[src/rtl/instr_fetch_if.sv]
// Fetch-stage bus: the ROM address/data pair, decode-side controls and the IR outputs.
// The master side is the fetch unit; the slave side is the ROM plus decode.
interface instr_fetch_if #(
  parameter int ADDR_W  = 8,
  parameter int INSTR_W = 16
);
  logic [ADDR_W-1:0]  rom_addr;
  logic [INSTR_W-1:0] rom_data;
  logic               stall;
  logic               branch_en;
  logic [ADDR_W-1:0]  branch_target;
  logic [INSTR_W-1:0] ir;
  logic [ADDR_W-1:0]  ir_pc;
  logic               ir_valid;
  logic [ADDR_W-1:0]  pc;
  logic               halted;

  modport master (
    output rom_addr, ir, ir_pc, ir_valid, pc, halted,
    input  rom_data, stall, branch_en, branch_target
  );

  modport slave (
    input  rom_addr, ir, ir_pc, ir_valid, pc, halted,
    output rom_data, stall, branch_en, branch_target
  );
endinterface

[src/rtl/instr_fetch.sv]
// Instruction fetch stage: owns the PC, drives the combinational ROM and registers the
// returned word into the IR. Supports stall, branch redirect with flush, and HALT.
module instr_fetch #(
  parameter int               ADDR_W   = 8,
  parameter int               INSTR_W  = 16,
  parameter logic [ADDR_W-1:0] RESET_PC = '0,
  parameter logic [3:0]        HALT_OP  = 4'hF
) (
  input  logic               clk,
  input  logic               reset,
  instr_fetch_if.master      bus
);

  typedef enum logic {RUN, HALT} state_e;

  state_e             state_q, state_d;
  logic [ADDR_W-1:0]  pc_q, pc_d;
  logic [INSTR_W-1:0] ir_q, ir_d;
  logic [ADDR_W-1:0]  ir_pc_q, ir_pc_d;
  logic               ir_valid_q, ir_valid_d;
  logic               is_halt_op;

  assign is_halt_op = (bus.rom_data[INSTR_W-1 -: 4] == HALT_OP);

  // NOTE: sequential state uses non-blocking assignments so every register samples
  // pre-edge values, independent of the order of statements or processes.
  always_ff @(posedge clk) begin
    if (reset) begin
      state_q    <= RUN;
      pc_q       <= RESET_PC;
      ir_q       <= '0;
      ir_pc_q    <= '0;
      ir_valid_q <= 1'b0;
    end else begin
      state_q    <= state_d;
      pc_q       <= pc_d;
      ir_q       <= ir_d;
      ir_pc_q    <= ir_pc_d;
      ir_valid_q <= ir_valid_d;
    end
  end

  // NOTE: every signal gets a hold default before any branch, so no path leaves a
  // variable unassigned and no latch is inferred.
  always_comb begin
    state_d    = state_q;
    pc_d       = pc_q;
    ir_d       = ir_q;
    ir_pc_d    = ir_pc_q;
    ir_valid_d = ir_valid_q;

    if (bus.branch_en) begin
      // Redirect wins over stall and halt; the IR contents are flushed, not replaced.
      pc_d       = bus.branch_target;
      ir_valid_d = 1'b0;
      state_d    = RUN;
    end else begin
      unique case (state_q)
        RUN: begin
          if (!bus.stall) begin
            ir_d       = bus.rom_data;
            ir_pc_d    = pc_q;
            ir_valid_d = 1'b1;
            if (is_halt_op) state_d = HALT;
            else            pc_d    = pc_q + ADDR_W'(1);
          end
        end
        HALT: begin
          // A stalled decode keeps the pending HALT word until it is accepted.
          if (!bus.stall) ir_valid_d = 1'b0;
        end
        default: state_d = RUN;
      endcase
    end
  end

  always_comb begin
    bus.rom_addr = pc_q;
    bus.pc       = pc_q;
    bus.ir       = ir_q;
    bus.ir_pc    = ir_pc_q;
    bus.ir_valid = ir_valid_q;
    bus.halted   = (state_q == HALT);
  end

endmodule

[src/flat_wrapper.sv]
// flat-port wrapper written by rule: the top's interface ports become plain ports
module instr_fetch_flat 
#(
  parameter int               ADDR_W   = 8,
  parameter int               INSTR_W  = 16,
  parameter logic [ADDR_W-1:0] RESET_PC = '0,
  parameter logic [3:0]        HALT_OP  = 4'hF
)
  (clk, reset, bus_rom_addr, bus_ir, bus_ir_pc, bus_ir_valid, bus_pc, bus_halted, bus_rom_data, bus_stall, bus_branch_en, bus_branch_target);
  instr_fetch_if #(.ADDR_W(ADDR_W), .INSTR_W(INSTR_W)) bus_i ();
  input  logic clk;
  input  logic reset;
  output wire logic [$bits(bus_i.rom_addr)-1:0] bus_rom_addr;
  output wire logic [$bits(bus_i.ir)-1:0] bus_ir;
  output wire logic [$bits(bus_i.ir_pc)-1:0] bus_ir_pc;
  output wire logic [$bits(bus_i.ir_valid)-1:0] bus_ir_valid;
  output wire logic [$bits(bus_i.pc)-1:0] bus_pc;
  output wire logic [$bits(bus_i.halted)-1:0] bus_halted;
  input wire logic [$bits(bus_i.rom_data)-1:0] bus_rom_data;
  input wire logic [$bits(bus_i.stall)-1:0] bus_stall;
  input wire logic [$bits(bus_i.branch_en)-1:0] bus_branch_en;
  input wire logic [$bits(bus_i.branch_target)-1:0] bus_branch_target;
  assign bus_rom_addr = bus_i.rom_addr;
  assign bus_ir = bus_i.ir;
  assign bus_ir_pc = bus_i.ir_pc;
  assign bus_ir_valid = bus_i.ir_valid;
  assign bus_pc = bus_i.pc;
  assign bus_halted = bus_i.halted;
  assign bus_i.rom_data = bus_rom_data;
  assign bus_i.stall = bus_stall;
  assign bus_i.branch_en = bus_branch_en;
  assign bus_i.branch_target = bus_branch_target;
  instr_fetch #(.ADDR_W(ADDR_W), .INSTR_W(INSTR_W), .RESET_PC(RESET_PC), .HALT_OP(HALT_OP)) u_core (.clk(clk), .reset(reset), .bus(bus_i));
endmodule
[config.mk]
export PLATFORM = ihp-sg13g2
export DESIGN_NAME = instr_fetch_flat
export DESIGN_NICKNAME = d
export VERILOG_FILES = /design/src/rtl/instr_fetch_if.sv /design/src/rtl/instr_fetch.sv /design/src/flat_wrapper.sv
export SDC_FILE = /design/constraint.sdc
export NUM_CORES = 1
export LEC_CHECK = 0
export ABC_AREA = 1
export BUFFER_PORTS_ARGS = -buffer_cell sg13g2_buf_2
export CAP_MARGIN = 0
export CORE_MARGIN = 35
export CORE_UTILIZATION = 40
export DETAILED_ROUTE_END_ITERATION = 16
export PLACE_DENSITY = 0.73
export SYNTH_ARGS = -nofsm -noshare
export SYNTH_HDL_FRONTEND = slang
export SYNTH_SLANG_ARGS = --single-unit
[constraint.sdc]
create_clock -name clk -period 2.55 [get_ports clk]
set_clock_uncertainty 0.2 [all_clocks]
set_input_delay 0.3825 -clock clk [delete_from_list [all_inputs] [get_ports clk]]
set_output_delay 0.3825 -clock clk [all_outputs]
set_load 0.005 [all_outputs]
[ihp-sg13g2_excerpts/config.mk]
# Excerpt of ihp-sg13g2/config.mk
# The design's config.mk overrides what is set with ?=.
export DONT_USE_CELLS += \
sg13g2_lgcp_1 \
sg13g2_sighold \
sg13g2_slgcp_1 \
sg13g2_dfrbp_2
export IO_PLACER_V ?= Metal2
export IO_PLACER_H ?= Metal3
export MIN_ROUTING_LAYER    ?= Metal2
export MAX_ROUTING_LAYER    ?= Metal5
[ihp-sg13g2_excerpts/tech.lef]
# Excerpt of ihp-sg13g2/lef/sg13g2_tech.lef
LAYER Metal1
  TYPE ROUTING ;
  DIRECTION HORIZONTAL ;
  PITCH 0.42 ;
  WIDTH 0.16 ;
END Metal1
LAYER Metal2
  TYPE ROUTING ;
  DIRECTION VERTICAL ;
  PITCH 0.48 ;
  WIDTH 0.20 ;
END Metal2
LAYER Metal3
  TYPE ROUTING ;
  DIRECTION HORIZONTAL ;
  PITCH 0.42 ;
  WIDTH 0.20 ;
END Metal3
LAYER Metal4
  TYPE ROUTING ;
  DIRECTION VERTICAL ;
  PITCH 0.48 ;
  WIDTH 0.20 ;
END Metal4
LAYER Metal5
  TYPE ROUTING ;
  DIRECTION HORIZONTAL ;
  PITCH 0.42 ;
  WIDTH 0.20 ;
END Metal5
# Excerpt of ihp-sg13g2/lef/sg13g2_stdcell.lef
SITE CoreSite
  CLASS CORE ;
  SIZE 0.48 BY 3.78 ;
END CoreSite
[ihp-sg13g2_excerpts/setRC.tcl]
# Excerpt of ihp-sg13g2/setRC.tcl
# Resistance in kohm and capacitance in pF, per um of wire. Final timing uses extracted values instead.
set_layer_rc -layer Metal2 -resistance 2.53519E-03 -capacitance 1.69121E-04
set_layer_rc -layer Metal3 -resistance 1.54329E-03 -capacitance 1.82832E-04
set_layer_rc -layer Metal4 -resistance 6.31424E-04 -capacitance 1.66454E-04
set_layer_rc -layer Metal5 -resistance 6.84051E-04 -capacitance 8.57431E-05
set_wire_rc -signal -resistance 2.07259E-03 -capacitance 1.73072E-04
set_wire_rc -clock -resistance 2.48603E-03 -capacitance 1.44812E-04
[ihp-sg13g2_excerpts/cells.lib]
/* Parts of the Liberty data used for synthesis and timing (excerpt, values as in the source). It
   holds, for a selection of cell families, the type with the most total area after synthesis of the
   first run. It also covers part of the worst setup path after layout of the first run. Delay
   tables are given for some arcs of that path. The other tables are samples, cut to their first
   index points. Everything else is left out. */
/* ihp-sg13g2/lib/sg13g2_stdcell_typ_1p20V_25C.lib */
library (sg13g2_stdcell_typ_1p20V_25C) {
  delay_model : table_lookup;
  capacitive_load_unit (1,pf);
  leakage_power_unit : "1pW";
  time_unit : "1ns";
  voltage_unit : "1V";
  nom_temperature : 25;
  nom_voltage : 1.2;
  operating_conditions (sg13g2_stdcell_typ_1p20V_25C) {
    process : 1;
    temperature : 25;
    voltage : 1.2;
  }
  lu_table_template (TIMING_DELAY_7x7ds1) {
    variable_1 : input_net_transition;
    variable_2 : total_output_net_capacitance;
  }
  power_lut_template (passive_POWER_7x1ds1) {
    variable_1 : input_transition_time;
  }
  cell (sg13g2_a21oi_1) {
    area : 9.072;
    cell_leakage_power : 114.477;
    pin (Y) {
      direction : "output";
      function : "!((A1*A2)+B1)";
    }
    pin (A1) {
      direction : "input";
      capacitance : 0.00301392;
      rise_capacitance : 0.00298592;
      fall_capacitance : 0.00304192;
    }
    pin (A2) {
      direction : "input";
      capacitance : 0.00304949;
      rise_capacitance : 0.00309582;
      fall_capacitance : 0.00300316;
    }
    pin (B1) {
      direction : "input";
      capacitance : 0.00287829;
      rise_capacitance : 0.0029488;
      fall_capacitance : 0.00280779;
    }
  }
  cell (sg13g2_dfrbpq_1) {
    area : 48.9888;
    cell_leakage_power : 510.516;
    pin (Q) {
      direction : "output";
      function : "IQ";
    }
    pin (CLK) {
      direction : "input";
      capacitance : 0.00276968;
      rise_capacitance : 0.00296935;
      fall_capacitance : 0.00253673;
      internal_power () {
        rise_power (passive_POWER_7x1ds1) {
          index_1 ("0.0186, 0.0966, 0.174");
          values ( \
            "0.0110468, 0.0106605, 0.0106869" \
          );
        }
      }
    }
    pin (D) {
      direction : "input";
      capacitance : 0.00141962;
      rise_capacitance : 0.00140953;
      fall_capacitance : 0.00142972;
    }
    pin (RESET_B) {
      direction : "input";
      capacitance : 0.00508666;
      rise_capacitance : 0.00509659;
      fall_capacitance : 0.00507838;
    }
    ff (IQ,IQN) {
      clear : "RESET_B'";
      clocked_on : "CLK";
      next_state : "D";
    }
  }
  cell (sg13g2_inv_1) {
    area : 5.4432;
    cell_leakage_power : 63.0032;
    pin (Y) {
      direction : "output";
      function : "!(A)";
    }
    pin (A) {
      direction : "input";
      capacitance : 0.00286745;
      rise_capacitance : 0.0029192;
      fall_capacitance : 0.00281571;
    }
  }
  cell (sg13g2_nand2_1) {
    area : 7.2576;
    pin (Y) {
      direction : "output";
      function : "!(A*B)";
      timing () {
        related_pin : "B";
        timing_sense : negative_unate;
        timing_type : combinational;
        cell_fall (TIMING_DELAY_7x7ds1) {
          index_1 ("0.0186, 0.0966, 0.174, 0.3294, 0.6408, 1.263, 2.5074");
          index_2 ("0.001, 0.0234, 0.039, 0.0648, 0.108, 0.18, 0.3");
          values ( \
            "0.0350609, 0.128175, 0.191859, 0.297118, 0.473446, 0.766725, 1.25585", \
            "0.0596944, 0.16506, 0.229528, 0.335047, 0.5114, 0.805367, 1.2942", \
            "0.0739712, 0.196359, 0.264002, 0.370969, 0.547623, 0.84148, 1.33094", \
            "0.0923331, 0.247586, 0.323694, 0.43819, 0.618674, 0.913244, 1.40263", \
            "0.116725, 0.327295, 0.421046, 0.55329, 0.750662, 1.05624, 1.54838", \
            "0.151386, 0.445147, 0.56843, 0.735453, 0.970356, 1.31214, 1.83084", \
            "0.202186, 0.606791, 0.781096, 1.00635, 1.30755, 1.72415, 2.31785" \
          );
        }
      }
    }
    pin (A) {
      direction : "input";
      capacitance : 0.00288593;
      rise_capacitance : 0.00292764;
      fall_capacitance : 0.00284422;
    }
    pin (B) {
      direction : "input";
      capacitance : 0.00297812;
      rise_capacitance : 0.00309603;
      fall_capacitance : 0.0028602;
    }
  }
  cell (sg13g2_o21ai_1) {
    area : 9.072;
    cell_leakage_power : 126.64;
    pin (Y) {
      direction : "output";
      function : "!((A1+A2)*B1)";
      timing () {
        related_pin : "A2";
        timing_sense : negative_unate;
        timing_type : combinational;
        cell_rise (TIMING_DELAY_7x7ds1) {
          index_1 ("0.0186, 0.0966, 0.174, 0.3294, 0.6408, 1.263, 2.5074");
          index_2 ("0.001, 0.0234, 0.039, 0.0648, 0.108, 0.18, 0.3");
          values ( \
            "0.0584838, 0.216364, 0.323736, 0.501108, 0.797254, 1.29094, 2.11355", \
            "0.0878974, 0.251992, 0.359716, 0.537206, 0.834034, 1.32767, 2.1505", \
            "0.108542, 0.286795, 0.394957, 0.572486, 0.869307, 1.3633, 2.186", \
            "0.138326, 0.351492, 0.466028, 0.646014, 0.942668, 1.43697, 2.25916", \
            "0.182284, 0.454787, 0.590403, 0.787454, 1.09313, 1.58775, 2.4096", \
            "0.246029, 0.602823, 0.773941, 1.01491, 1.36082, 1.8818, 2.7062", \
            "0.341258, 0.812032, 1.03885, 1.34698, 1.78162, 2.39048, 3.28783" \
          );
        }
      }
    }
    pin (A1) {
      direction : "input";
      capacitance : 0.00337155;
      rise_capacitance : 0.00346418;
      fall_capacitance : 0.00327892;
    }
    pin (A2) {
      direction : "input";
      capacitance : 0.0033406;
      rise_capacitance : 0.00352754;
      fall_capacitance : 0.00315366;
    }
    pin (B1) {
      direction : "input";
      capacitance : 0.00320963;
      rise_capacitance : 0.00329962;
      fall_capacitance : 0.00311964;
    }
  }
}
* The excerpt's cells in the synthesized netlist of the first run
** Cells by type
- dfrbpq_1 :: number 34, area 1665.6 µm²
- a21oi_1 :: number 36, area 326.6 µm²
- o21ai_1 :: number 28, area 254.0 µm²
- inv_1 :: number 37, area 201.4 µm²
- nand2_1 :: number 14, area 101.6 µm²
- types not in the excerpt (18) :: number 41, area 404.6 µm²
- all cells :: number 190, area 2953.8 µm²

* Cell delays on the worst setup path of the routed design of the first run
Loads are pin plus wire capacitance. Wire resistance can move a delay away from a plain table lookup.
** Launch
- Kind :: input -> register
- Input arrival :: 0.3825 ns
** Arcs
- buf_2 :: pins A -> X, edge in and out fall -> fall, input wire delay 0.0001 ns, slew at the input 0.0002 ns, fanout 7, output load 0.0253 pF, cell delay 0.0849 ns
- inv_1 :: pins A -> Y, edge in and out fall -> rise, input wire delay 0.0001 ns, slew at the input 0.0500 ns, fanout 4, output load 0.0176 pF, cell delay 0.0829 ns
- nand2_1 :: pins B -> Y, edge in and out rise -> fall, input wire delay 0.0002 ns, slew at the input 0.0826 ns, fanout 7, output load 0.0310 pF, cell delay 0.1892 ns
- buf_1 :: pins A -> X, edge in and out fall -> fall, input wire delay 0.0006 ns, slew at the input 0.1834 ns, fanout 5, output load 0.0182 pF, cell delay 0.1519 ns
- buf_1 :: pins A -> X, edge in and out fall -> fall, input wire delay 0.0001 ns, slew at the input 0.0676 ns, fanout 5, output load 0.0195 pF, cell delay 0.1195 ns
- buf_1 :: pins A -> X, edge in and out fall -> fall, input wire delay 0.0001 ns, slew at the input 0.0690 ns, fanout 8, output load 0.0322 pF, cell delay 0.1496 ns
- o21ai_1 :: pins A2 -> Y, edge in and out fall -> rise, input wire delay 0.0002 ns, slew at the input 0.1054 ns, fanout 1, output load 0.0039 pF, cell delay 0.1114 ns
- a21oi_1 :: pins B1 -> Y, edge in and out rise -> fall, input wire delay 0.0000 ns, slew at the input 0.0851 ns, fanout 1, output load 0.0024 pF, cell delay 0.0454 ns
** End of the path
- Arrival :: 1.3187 ns
- Required time :: 2.4475 ns
- Slack :: 1.1288 ns

==> results.md, run 1 <==
Clocking:
- Post-CTS timing repair inserted 0 buffers for setup.
- The number of sinks on the clock net is 34.
- The largest buffer count on any clock path is 2.
- Hold repair after CTS inserted 0 buffers.
- The H-tree generated during clock tree synthesis spans 3 levels.
- The buffer type at the clock tree root is buf_4.
- TritonCTS built the clock tree.
- The clock transition time at the flip-flop clock pins of the worst setup and hold paths is 0.04 ns.
- The post-cts gate resize count is 0.
- The CTS buffer count is 9.
- The clock insertion delay at the later pin of the skew report is 0.22 ns.

Timing:
- The part of the cycle the worst path needs is 0.557.
- The highest achievable clock rate is 704 MHz.
- The setup violation total in the final timing report is 0.
- For the pin with the worst max-slew slack, the measured transition is 0.286 ns.
- The clock period could shrink to 1.42 ns.
- In this run the tightest slew margin relative to its limit is 0.886.
- The max-slew violation count came to 0.
- After routing, the total negative slack on setup checks comes to 0 ns.
- The number of max-fanout violations in the final report is 0.
- Setup repair after global routing left no endpoint under its margin.
- Final hold analysis gives a worst-case slack of 0.0856 ns.
- The number of hold-slack violations in the final timing report is 0.

Power and ir drop:
- Of the total power, the share spent switching nets is 0.177.
- The power consumption is 1150 uW.
- Of the total power, combinational logic draws 0.093.
- Of the total power, registers draw 0.675.
- The internal portion of the total power is 945 uW.
- The worst ir drop on vdd is 1.39 mV.
- Of the total power, the clock network draws 0.232.
- The leakage component of the power is 0.193 uW.
- The total power divided by cell area is 292 nW/um^2.
- The net switching power of the design is 203 uW.

Drt:
- After detailed routing, the average wire length per cell comes to 25.0 um.
- The detailed router used layers up to and including Metal4.
- The routed length on Metal3 is 3120 um.
- The amount of wire on Metal4 after detailed routing is 20 um.
- Once detail routing completed, the nets flagged for antenna violations numbered 0.
- The Metal2 routed wirelength after detailed routing is 4410 um.
- The detailed router finished its first iteration with 60 violations.
- After detailed routing, the number of vias per cell comes to 4.83.
- Summed over all layers, the routed wires come to 7550 um.
- Before antenna repair, the detailed router went through 5 iterations.
- The via count of the routed design is 1458.
- The detailed-route DRC error count is 0.

Synth:
- Of the post-synthesis cell area, the dominant cell type holds 0.564.
- The most common cell in the synthesized netlist is inv_1.
- Among all flip-flop cells after synthesis, the most frequent one is dfrbpq_1.
- The mean instance size in the synthesized netlist is 15.5 um^2.
- The mapped cell area is 2950 um^2.
- For this run, the number of Yosys warnings is 1.
- The number of instances in the synthesized netlist is 190.
- After synthesis, the most frequently instantiated cells are inv_1, a21oi_1, dfrbpq_1.
- The number of flip-flops and latches in the synthesized netlist is 34.
- For this run, the register share of the synthesized area comes to 0.564.
- The cell taking the most area after synthesis is dfrbpq_1.
- Yosys attributes the largest share of cell area to dfrbpq_1, a21oi_1, o21ai_1.
- Counting distinct cell types in the post-synthesis netlist gives 23.

GRT:
- The first global-routing pass estimated 10400 um of wire.
- In the global route stage, overall resource usage came out at 0.0417.
- The via count of the first global-routing pass is 1460.
- The number of antenna violations at the first check in global routing came to 0.
- Entering global routing, the biggest net connects 9 pins.
- After global routing the overflow that remains totals 0.

Job:
- The max capacitance violation total is 0.

Finish:
- Once layout is done, the placed cells without fillers occupy 3930 um^2.
- The final non-filler cell total is 302.
- The antenna cell count is 0.
- The number of nets in the final layout is 326.
- Compared with the post-synthesis result, the final layout area differs by 32.9%.
- In the final layout, the share of cells above drive strength 1 is 0.272.
- The count of fill cells added during filler insertion is 403.

Worst setup path:
- The worst setup path is of the in -> reg kind.
- The kind of end point of the critical path is a flop.
- The worst path required time is 2.45 ns.
- The data arrival at the endpoint of the critical path is 1.32 ns.
- In this run the worst path has a maximum fanout of 8.
- STA classifies the critical path startpoint as an input pin.

Place:
- Including well taps, the total number of placed cells is 287.
- Buffers placed on the I/O ports in this run total 69.
- The last weighted congestion value of the routability-driven placer is 0.528.
- The HPWL after detailed placement is 6260 um.
- The instance area after placement is 3760 um^2.

Min path:
- The worst min-delay path category is reg -> reg.

Floorplanning:
- The die is 156 um wide.
- The number of top-level pins is 70.
- The die span in y is 156 um.
- The core region is 6780 um^2.
- The initial utilization of the core area, before any placement, comes to 0.436.
- The number of cell rows is 21.
- The area enclosed by the die boundary is 24300 um^2.
- The design received a total of 0 well taps at floorplan.

Status:
- The run finished with clean final reports.
## final cells by class
type | instances | area (um^2) | share of cell area
sequential | 34 | 1670 | 0.424
multi-input combinational | 102 | 943 | 0.240
timing repair buffer | 80 | 706 | 0.180
tie | 34 | 247 | 0.0628
inverter | 37 | 201 | 0.0513
clock buffer | 9 | 131 | 0.0333
clock inverter | 6 | 32.7 | 0.00832
## logic make-up (layout without fill, tap and decap cells)
kind of cell              count (synthesis)  after routing  synth area share
DFF                                      34             34             0.564
xor gates and xnor gates                  3              3            0.0147
other                                     1             34           0.00246
and+or+nand+nor                          33             33            0.0995
AOI/OAI and AO/OA                        66             66             0.205
buffers and inverters                    53            132             0.114
## cells in the final DEF, fill, tap and decap left out, drive strengths merged
master,count
nand2b,3
nand2,14
dfrbpq,34
inv,43
o21ai,28
xnor2,1
nor3,2
a221oi,1
a21oi,36
a22oi,1
xor2,2
nand3,5
buf,89
tiehi,34
nand4,2
and4,1
nor2,5
nor2b,1
## stage by stage
step / setup WS (ns) / util
global route: 1.06 / 0.579
finish: 1.13 / 0.579
CTS: 1.14 / 0.579
floorplan: 1.30 / -
global placement: 0.980 / 0.555
detailed placement: 0.904 / 0.555
## final timing paths
path	slack (ns)	from	depth (start not counted)	to
hold reg to reg	0.09	u_core.bus.ir_pc[5]	2	u_core.bus.ir_pc[5]
setup reg to reg	1.19	u_core.bus.halted	7	u_core.bus.ir[11]
hold / removal	0.09	u_core.bus.ir_pc[5]	2	u_core.bus.ir_pc[5]
setup / recovery	1.13	bus_branch_en	8	u_core.bus.ir[11]
## worst max-delay path, stage by stage
cell     delay (ns)
buf_2          0.08
inv_1          0.08
nand2_1        0.19
buf_1          0.15
buf_1          0.12
buf_1          0.15
o21ai_1        0.11
a21oi_1        0.05
## power by group through the flow
stage               clock [uW]  combinational, uW  sequential [uW]
global placement             0                109              782
detailed placement           0                110              783
CTS                        277                110              775
floorplan                    0               51.1              780
finish                     266                107              775
global route               301                122              777
## registers in the layout, summed over array words and instances (netlist names)
name,flops
u_core.bus.ir_pc,8
u_core.bus.halted,1
u_core.bus.pc,8
u_core.bus.ir,16
u_core.bus.ir_valid,1
## routing by layer
metal / GRT usage / vias to the layer above
Metal1: - / 825
Metal2: 0.105 / 625
Metal3: 0.0657 / 8
Metal4: 0 / 0
Metal5: 0 / -
(Power assumes the default switching activity.)
==> run 2: changes to the inputs <==
--- a/config.mk
+++ b/config.mk
@@ -11,7 +11,7 @@
 export CORE_MARGIN = 35
 export CORE_UTILIZATION = 40
 export DETAILED_ROUTE_END_ITERATION = 16
-export PLACE_DENSITY = 0.73
+export PLACE_DENSITY = 0.75
 export SYNTH_ARGS = -nofsm -noshare
 export SYNTH_HDL_FRONTEND = slang
 export SYNTH_SLANG_ARGS = --single-unit
==> constraint.sdc (replaced) <==
create_clock -name clk -period 1.25 [get_ports clk]
set_clock_uncertainty 0.2 [all_clocks]
set_input_delay 0.1875 -clock clk [delete_from_list [all_inputs] [get_ports clk]]
set_output_delay 0.1875 -clock clk [all_outputs]
set_load 0.005 [all_outputs]
==> results.md, run 2 (same netlist as run 1, synthesis figures left out) <==
Timing:
- Dividing the final minimum period by the clock period gives 0.966.
- Counting I/O delays and the setup requirement, the final critical path takes 1.21 ns.
- The max-slew violation count was 0 (unchanged).
- The number of hold-slack violations in the final timing report was 0 (unchanged).
- The slew at the pin closest to its max-slew limit was 0.178 ns (was 0.286 ns).
- RSZ-0062 raised after global routing: false (unchanged).
- The worst relative slew slack is 0.929 (was 0.886).
- The setup violation total in the final timing report is 0 (unchanged).
- The final setup TNS is 0 ns (unchanged).
- The number of max-fanout violations in the final report was 0 (unchanged).
- Derived from the worst setup path, the maximum achievable clock frequency is 828 MHz.

Drt:
- The via count of the routed design is 1645 (was 1458).
- The detailed-route DRC error count is 0 (unchanged).
- The detailed-routing iteration count for the pre-antenna-repair pass was 4 (was 5).
- The amount of wire on Metal4 after detailed routing is 140 um (was 20 um).
- The via-per-instance ratio is 4.90 (was 4.83).
- The number of DRC markers after the initial detailed-route iteration came to 113 (was 60).
- The total wire length is 8340 um (was 7550 um).
- The final antenna-violating net count was 0 (unchanged).
- The Metal2 routed wirelength after detailed routing came to 4770 um (was 4410 um).
- The wire length per cell after detailed routing is 24.8 um (was 25.0 um).
- The routed length on Metal3 is 3420 um (was 3120 um).

Power and ir drop:
- The worst ir drop on vdd is 3.04 mV (was 1.39 mV).
- The total power divided by cell area is 540 nW/um^2 (was 292 nW/um^2).
- The power consumption is 2410 uW (was 1150 uW).
- The leakage component of the power was 0.174 uW (was 0.193 uW).

Status:
- Status: completed (unchanged).

Finish:
- The leading cell type in the layout, fill and taps excluded is buf_2 (unchanged).
- The count of fill cells added during filler insertion is 355 (was 403).
- The number of nets in the final layout came to 360 (was 326).
- The sequential cell area is 1670 um^2 (unchanged).
- The fraction of final layout cells sized beyond drive strength 1 is 0.271 (was 0.272).
- The total area of multi-input combinational cells was 958 um^2 (was 943 um^2).
- The flip-flop count of the largest register after layout is 16 (unchanged).
- Most frequent cells in the layout: buf_2, inv_1, a21oi_1, dfrbpq_1, tiehi (unchanged).
- The final cell utilization of the core is 0.656 (was 0.579).
- The area added between synthesis and finish is 50.7% (was 32.9%).
- The antenna cell count is 0 (unchanged).
- The cell area after layout is 4450 um^2 (was 3930 um^2).

Floorplanning:
- The initial cell density of the core was 0.436 (unchanged).
- The area enclosed by the die boundary came to 24300 um^2 (unchanged).
- The die span in y is 156 um (unchanged).
- The die boundary width is 156 um (unchanged).
- The number of cell rows is 21 (unchanged).
- The core box area is 6780 um^2 (unchanged).
- The well tap count is 0 (unchanged).
- The number of top-level pins was 70 (unchanged).

GRT:
- The Metal2 routing resource usage after global routing is 0.121 (was 0.105).
- The maximum number of pins on one net before global-route repair is 9 (unchanged).
- The routing usage on Metal4 is 0 (unchanged).
- The routing usage on Metal3 is 0.0687 (was 0.0657).
- The most crowded layer after global routing is Metal2 (unchanged).
- The via count of the first global-routing pass is 1692 (was 1460).
- The all-layer global routing usage is 0.0461 (was 0.0417).
- The total global routing overflow is 0 (unchanged).
- The number of antenna violations at the first check in global routing is 0 (unchanged).
- The global-route wire length before repair is 11900 um (was 10400 um).

Clocking:
- The largest buffer count on any clock path came to 2 (unchanged).
- The CTS buffer count is 9 (unchanged).
- The buffer type at the clock tree root is buf_4 (unchanged).
- The number of buffers added for setup after CTS is 0 (unchanged).
- The clock insertion delay at the later pin of the skew report is 0.22 ns (about the same).
- The number of sinks on the clock net is 34 (unchanged).
- The clock tree from TritonCTS is done (unchanged).
- The CTS H-tree depth is 3 (unchanged).
- The clock transition time at the flip-flop clock pins of the worst setup and hold paths came to 0.04 ns (about the same).

Worst setup path:
- The start-to-end type of the worst setup path is in -> reg (unchanged).
- The kind of start point of the critical path is an input pin (unchanged).
- The critical-path maximum fanout is 1 (was 8).
- The endpoint of the worst-slack reg-to-reg timing path is u_core.bus.pc[7] (was u_core.bus.ir[11]).
- The data arrival at the endpoint of the critical path is 1.12 ns (was 1.32 ns).
- The worst flop-to-flop path startpoint was u_core.bus.pc[2] (was u_core.bus.halted).
- The worst-case register-to-register setup slack came to 0.07 ns (was 1.19 ns).
- The worst path required time came to 1.16 ns (was 2.45 ns).
- The kind of end point of the critical path is a flop (unchanged).
- The depth of the most critical reg-to-reg path is 6 (was 7).

Job:
- The max capacitance violation total is 0 (unchanged).

Min path:
- The worst hold path startpoint is bus_branch_target[3] (was u_core.bus.ir_pc[5]).
- The cell depth of the worst min-delay path came to 5 (was 2).
- The worst min-delay path category is in -> reg (was reg -> reg).
- The end of the worst hold path is u_core.bus.pc[3] (was u_core.bus.ir_pc[5]).

Place:
- The last weighted congestion value of the routability-driven placer is 0.517 (was 0.528).
- The count of buffers inserted at the top-level ports is 69 (unchanged).
- The HPWL after detailed placement came to 6600 um (was 6260 um).
- The instance area after placement was 3880 um^2 (was 3760 um^2).
==> run 2: area by class of cell <==
type,count,share of cell area
sequential,34,0.374
timing repair buffer,114,0.273
multi-input combinational,102,0.215
tie,34,0.0554
inverter,37,0.0453
clock buffer,9,0.0294
clock inverter,6,0.00734
==> run 2: critical path, cell delays in order <==
cell,delay [ns]
dlygate4sd3_1,0.34
buf_2,0.08
nand3_1,0.07
dlygate4sd3_1,0.40
nand2_1,0.04
==> run 2: what timing repair did <==
action / in CTS / in global routing
hold buffers: 24 / 0
resized for setup: 0 / 3
hold endpoints to repair: 26 / 0
setup endpoints to repair: 0 / 5
==> run 2: worst max path at each step <==
stage	start	end	slack, ns
after detailed placement	bus_stall	u_core.bus.pc[7]	-0.06
after CTS	u_core.bus.halted	u_core.bus.pc[7]	0.002
after global routing	u_core.bus.pc[1]	u_core.bus.pc[7]	0.03
after floorplan	u_core.bus.pc[2]	u_core.bus.pc[7]	0.13
final	bus_branch_target[4]	u_core.bus.pc[4]	0.04
after global placement	bus_stall	u_core.bus.pc[6]	-0.03
==> run 2: report_power, final <==
part	switching [uW]	internal [uW]	total (uW)
Clock	259	278	537
Combinational	142	152	294
Sequential	25.1	1550	1570
Total	426	1980	2410
==> run 2: metrics by stage <==
step | instances | setup slack, ns | hold WS [ns]
after global placement | 297 | -0.0335 | 0.0730
after CTS | 336 | 0.00213 | 0.000887
after detailed placement | 297 | -0.0554 | 0.0776
final | 336 | 0.0429 | 0.00628
after floorplan | 223 | 0.126 | 0.0402
after global routing | 336 | 0.0291 | 0.00683
==> run 2: per-layer routing <==
layer,share of wire,up-vias
Metal5,0,-
Metal4,0.017,2
Metal3,0.41,41
Metal1,-,890
Metal2,0.57,712
==> run 3: changes to the inputs <==
--- a/config.mk
+++ b/config.mk
@@ -6,9 +6,9 @@
 export NUM_CORES = 1
 export LEC_CHECK = 0
 export ABC_AREA = 1
-export BUFFER_PORTS_ARGS = -buffer_cell sg13g2_buf_2
+export BUFFER_PORTS_ARGS = -buffer_cell sg13g2_buf_4
 export CAP_MARGIN = 0
-export CORE_MARGIN = 35
+export CORE_MARGIN = 20
 export CORE_UTILIZATION = 40
 export DETAILED_ROUTE_END_ITERATION = 16
 export PLACE_DENSITY = 0.75
==> results.md, run 3 (same netlist as run 1, synthesis figures left out) <==
Worst setup path:
- The kind of end point of the critical path is a flop (unchanged).
- The start-to-end type of the worst setup path is reg -> reg (was in -> reg).
- The critical-path maximum fanout is 4 (was 1).
- The worst path required time came to 1.15 ns (was 1.16 ns).
- The data arrival at the endpoint of the critical path is 1.07 ns (was 1.12 ns).
- The kind of start point of the critical path is a flop (was input pin).

Drt:
- The via-per-instance ratio came to 4.84 (was 4.90).
- The via count of the routed design came to 1618 (was 1645).
- The amount of wire on Metal4 after detailed routing is 257 um (was 140 um).
- The detailed-routing iteration count for the pre-antenna-repair pass is 4 (unchanged).
- The total wire length is 7280 um (was 8340 um).
- The Metal2 routed wirelength after detailed routing is 4160 um (was 4770 um).
- The final antenna-violating net count is 0 (unchanged).
- The wire length per cell after detailed routing was 21.8 um (was 24.8 um).
- The routed length on Metal3 is 2860 um (was 3420 um).
- The number of DRC markers after the initial detailed-route iteration is 44 (was 113).
- The detailed-route DRC error count is 0 (unchanged).

Min path:
- The worst min-delay path category is in -> reg (unchanged).

Finish:
- The fraction of final layout cells sized beyond drive strength 1 was 0.260 (was 0.271).
- The leading cell type in the layout, fill and taps excluded is buf_4 (was buf_2).
- The flip-flop count of the largest register after layout was 16 (unchanged).
- Most frequent cells in the layout: buf_4, inv_1, a21oi_1, dfrbpq_1, tiehi (was buf_2, inv_1, a21oi_1, dfrbpq_1, tiehi).
- The antenna cell count is 0 (unchanged).
- The area added between synthesis and finish was 61.2% (was 50.7%).
- The final non-filler cell total came to 334 (was 336).
- The number of nets in the final layout came to 358 (was 360).

Job:
- The max capacitance violation total is 0 (unchanged).

Floorplanning:
- The number of top-level pins is 70 (unchanged).
- The well tap count is 0 (unchanged).
- The die span in y is 126 um (was 156 um).
- The number of cell rows was 22 (was 21).
- The core box area is 7110 um^2 (was 6780 um^2).
- The die boundary width is 126 um (was 156 um).
- The area enclosed by the die boundary is 15900 um^2 (was 24300 um^2).
- The initial cell density of the core is 0.416 (was 0.436).

GRT:
- The total global routing overflow is 0 (unchanged).
- The most crowded layer after global routing is Metal2 (unchanged).
- The maximum number of pins on one net before global-route repair was 9 (unchanged).
- The routing usage on Metal3 is 0.0917 (was 0.0687).
- The routing usage on Metal4 is 0.00509 (was 0).
- The via count of the first global-routing pass is 1721 (was 1692).
- The Metal2 routing resource usage after global routing is 0.176 (was 0.121).
- The all-layer global routing usage is 0.0652 (was 0.0461).
- The number of antenna violations at the first check in global routing is 0 (unchanged).
- The global-route wire length before repair is 11200 um (was 11900 um).

Timing:
- The max-slew violation count is 0 (unchanged).
- The highest achievable clock rate is 851 MHz (was 828 MHz).
- The worst relative slew slack came to 0.897 (was 0.929).
- The post-route minimum period is 1.17 ns (was 1.21 ns).
- The number of max-fanout violations in the final report was 0 (unchanged).
- The final worst-path setup slack is 0.0750 ns (was 0.0429 ns).
- The number of hold-slack violations in the final timing report was 0 (unchanged).
- The setup violation total in the final timing report is 0 (unchanged).
- The worst hold margin came to 0.0145 ns (was 0.00628 ns).
- The slew at the pin closest to its max-slew limit came to 0.259 ns (was 0.178 ns).
- The part of the cycle the worst path needs is 0.940 (was 0.966).

Status:
- Status: completed (unchanged).

Place:
- The count of buffers inserted at the top-level ports is 69 (unchanged).
- The pre-CTS setup slack is 0.0182 ns (was -0.0554 ns).
- The last weighted congestion value of the routability-driven placer is 0.513 (was 0.517).
- The HPWL after detailed placement is 5520 um (was 6600 um).
- The cell count after placement is 295 (was 297).

Clocking:
- The CTS buffer count is 9 (unchanged).
- The buffer type at the clock tree root is buf_4 (unchanged).
- The number of sinks on the clock net is 34 (unchanged).
- The CTS H-tree depth is 3 (unchanged).
- The clock tree from TritonCTS is done (unchanged).
- The clock transition time at the flip-flop clock pins of the worst setup and hold paths is 0.04 ns (about the same).
- The largest buffer count on any clock path was 2 (unchanged).
- The clock insertion delay at the later pin of the skew report is 0.22 ns (about the same).

Power and ir drop:
- The leakage component of the power is 0.184 uW (was 0.174 uW).
- The total power divided by cell area is 516 nW/um^2 (was 540 nW/um^2).
- The worst ir drop on vdd is 9.69 mV (was 3.04 mV).
[run 3: cell types whose count changed in the layout (fill, tap and decap cells not counted), sizes merged]
cell and delta:
buf -1, dlygate4sd3 -1
[run 3: final timing paths]
kind	start	to	slack, ns	cells after the start
worst max-delay path	u_core.bus.pc[4]	u_core.bus.pc[7]	0.08	6
worst min-delay path	bus_stall	u_core.bus.ir_pc[0]	0.01	3
worst max register to register	u_core.bus.pc[4]	u_core.bus.pc[7]	0.08	6
worst min register to register	u_core.bus.ir_pc[1]	u_core.bus.ir_pc[1]	0.09	2
[run 3: per-layer routing]
layer   up-vias  part of all wire
Metal1      885                 -
Metal2      706              0.57
Metal3       27              0.39
Metal4        0             0.035
Metal5        -                 0
[run 3: power breakdown]
part           internal [uW]  total [uW]  switching, uW
Clock                    278         550            272
Sequential              1550        1580           28.2
Combinational            196         332            135
[run 3: area by class of cell]
class	instances	area, um^2
clock buffer	9	131
clock inverter	6	32.7
fill	359	2340
inverter	37	201
multi-input combinational	102	951
sequential	34	1670
tie	34	247
timing repair buffer	112	1530
[run 3: repair_timing]
action	4_1_cts	5_1_grt
resized for setup	0	1
setup endpoints to repair	0	1
hold buffers	23	0
hold endpoints to repair	26	0
setup buffers	0	1
[run 3: stage by stage]
stage	utilization	area (um^2)	TNS (ns)	total power, uW
after floorplan	-	3190	0	1700
after global placement	0.592	4210	0	1870
after detailed placement	0.592	4210	0	1880
after CTS	0.668	4750	0	2480
after global routing	0.670	4760	-0.00865	2560
final	0.670	4760	0	2460
[run 3: worst max-delay path, cell delays in order, from the launching register on]
cell and delay (ns):
dfrbpq_1 0.23, inv_1 0.10, nor3_2 0.16, nand3_1 0.16, nand2b_2 0.05, nand3_1 0.08, a21oi_1 0.07
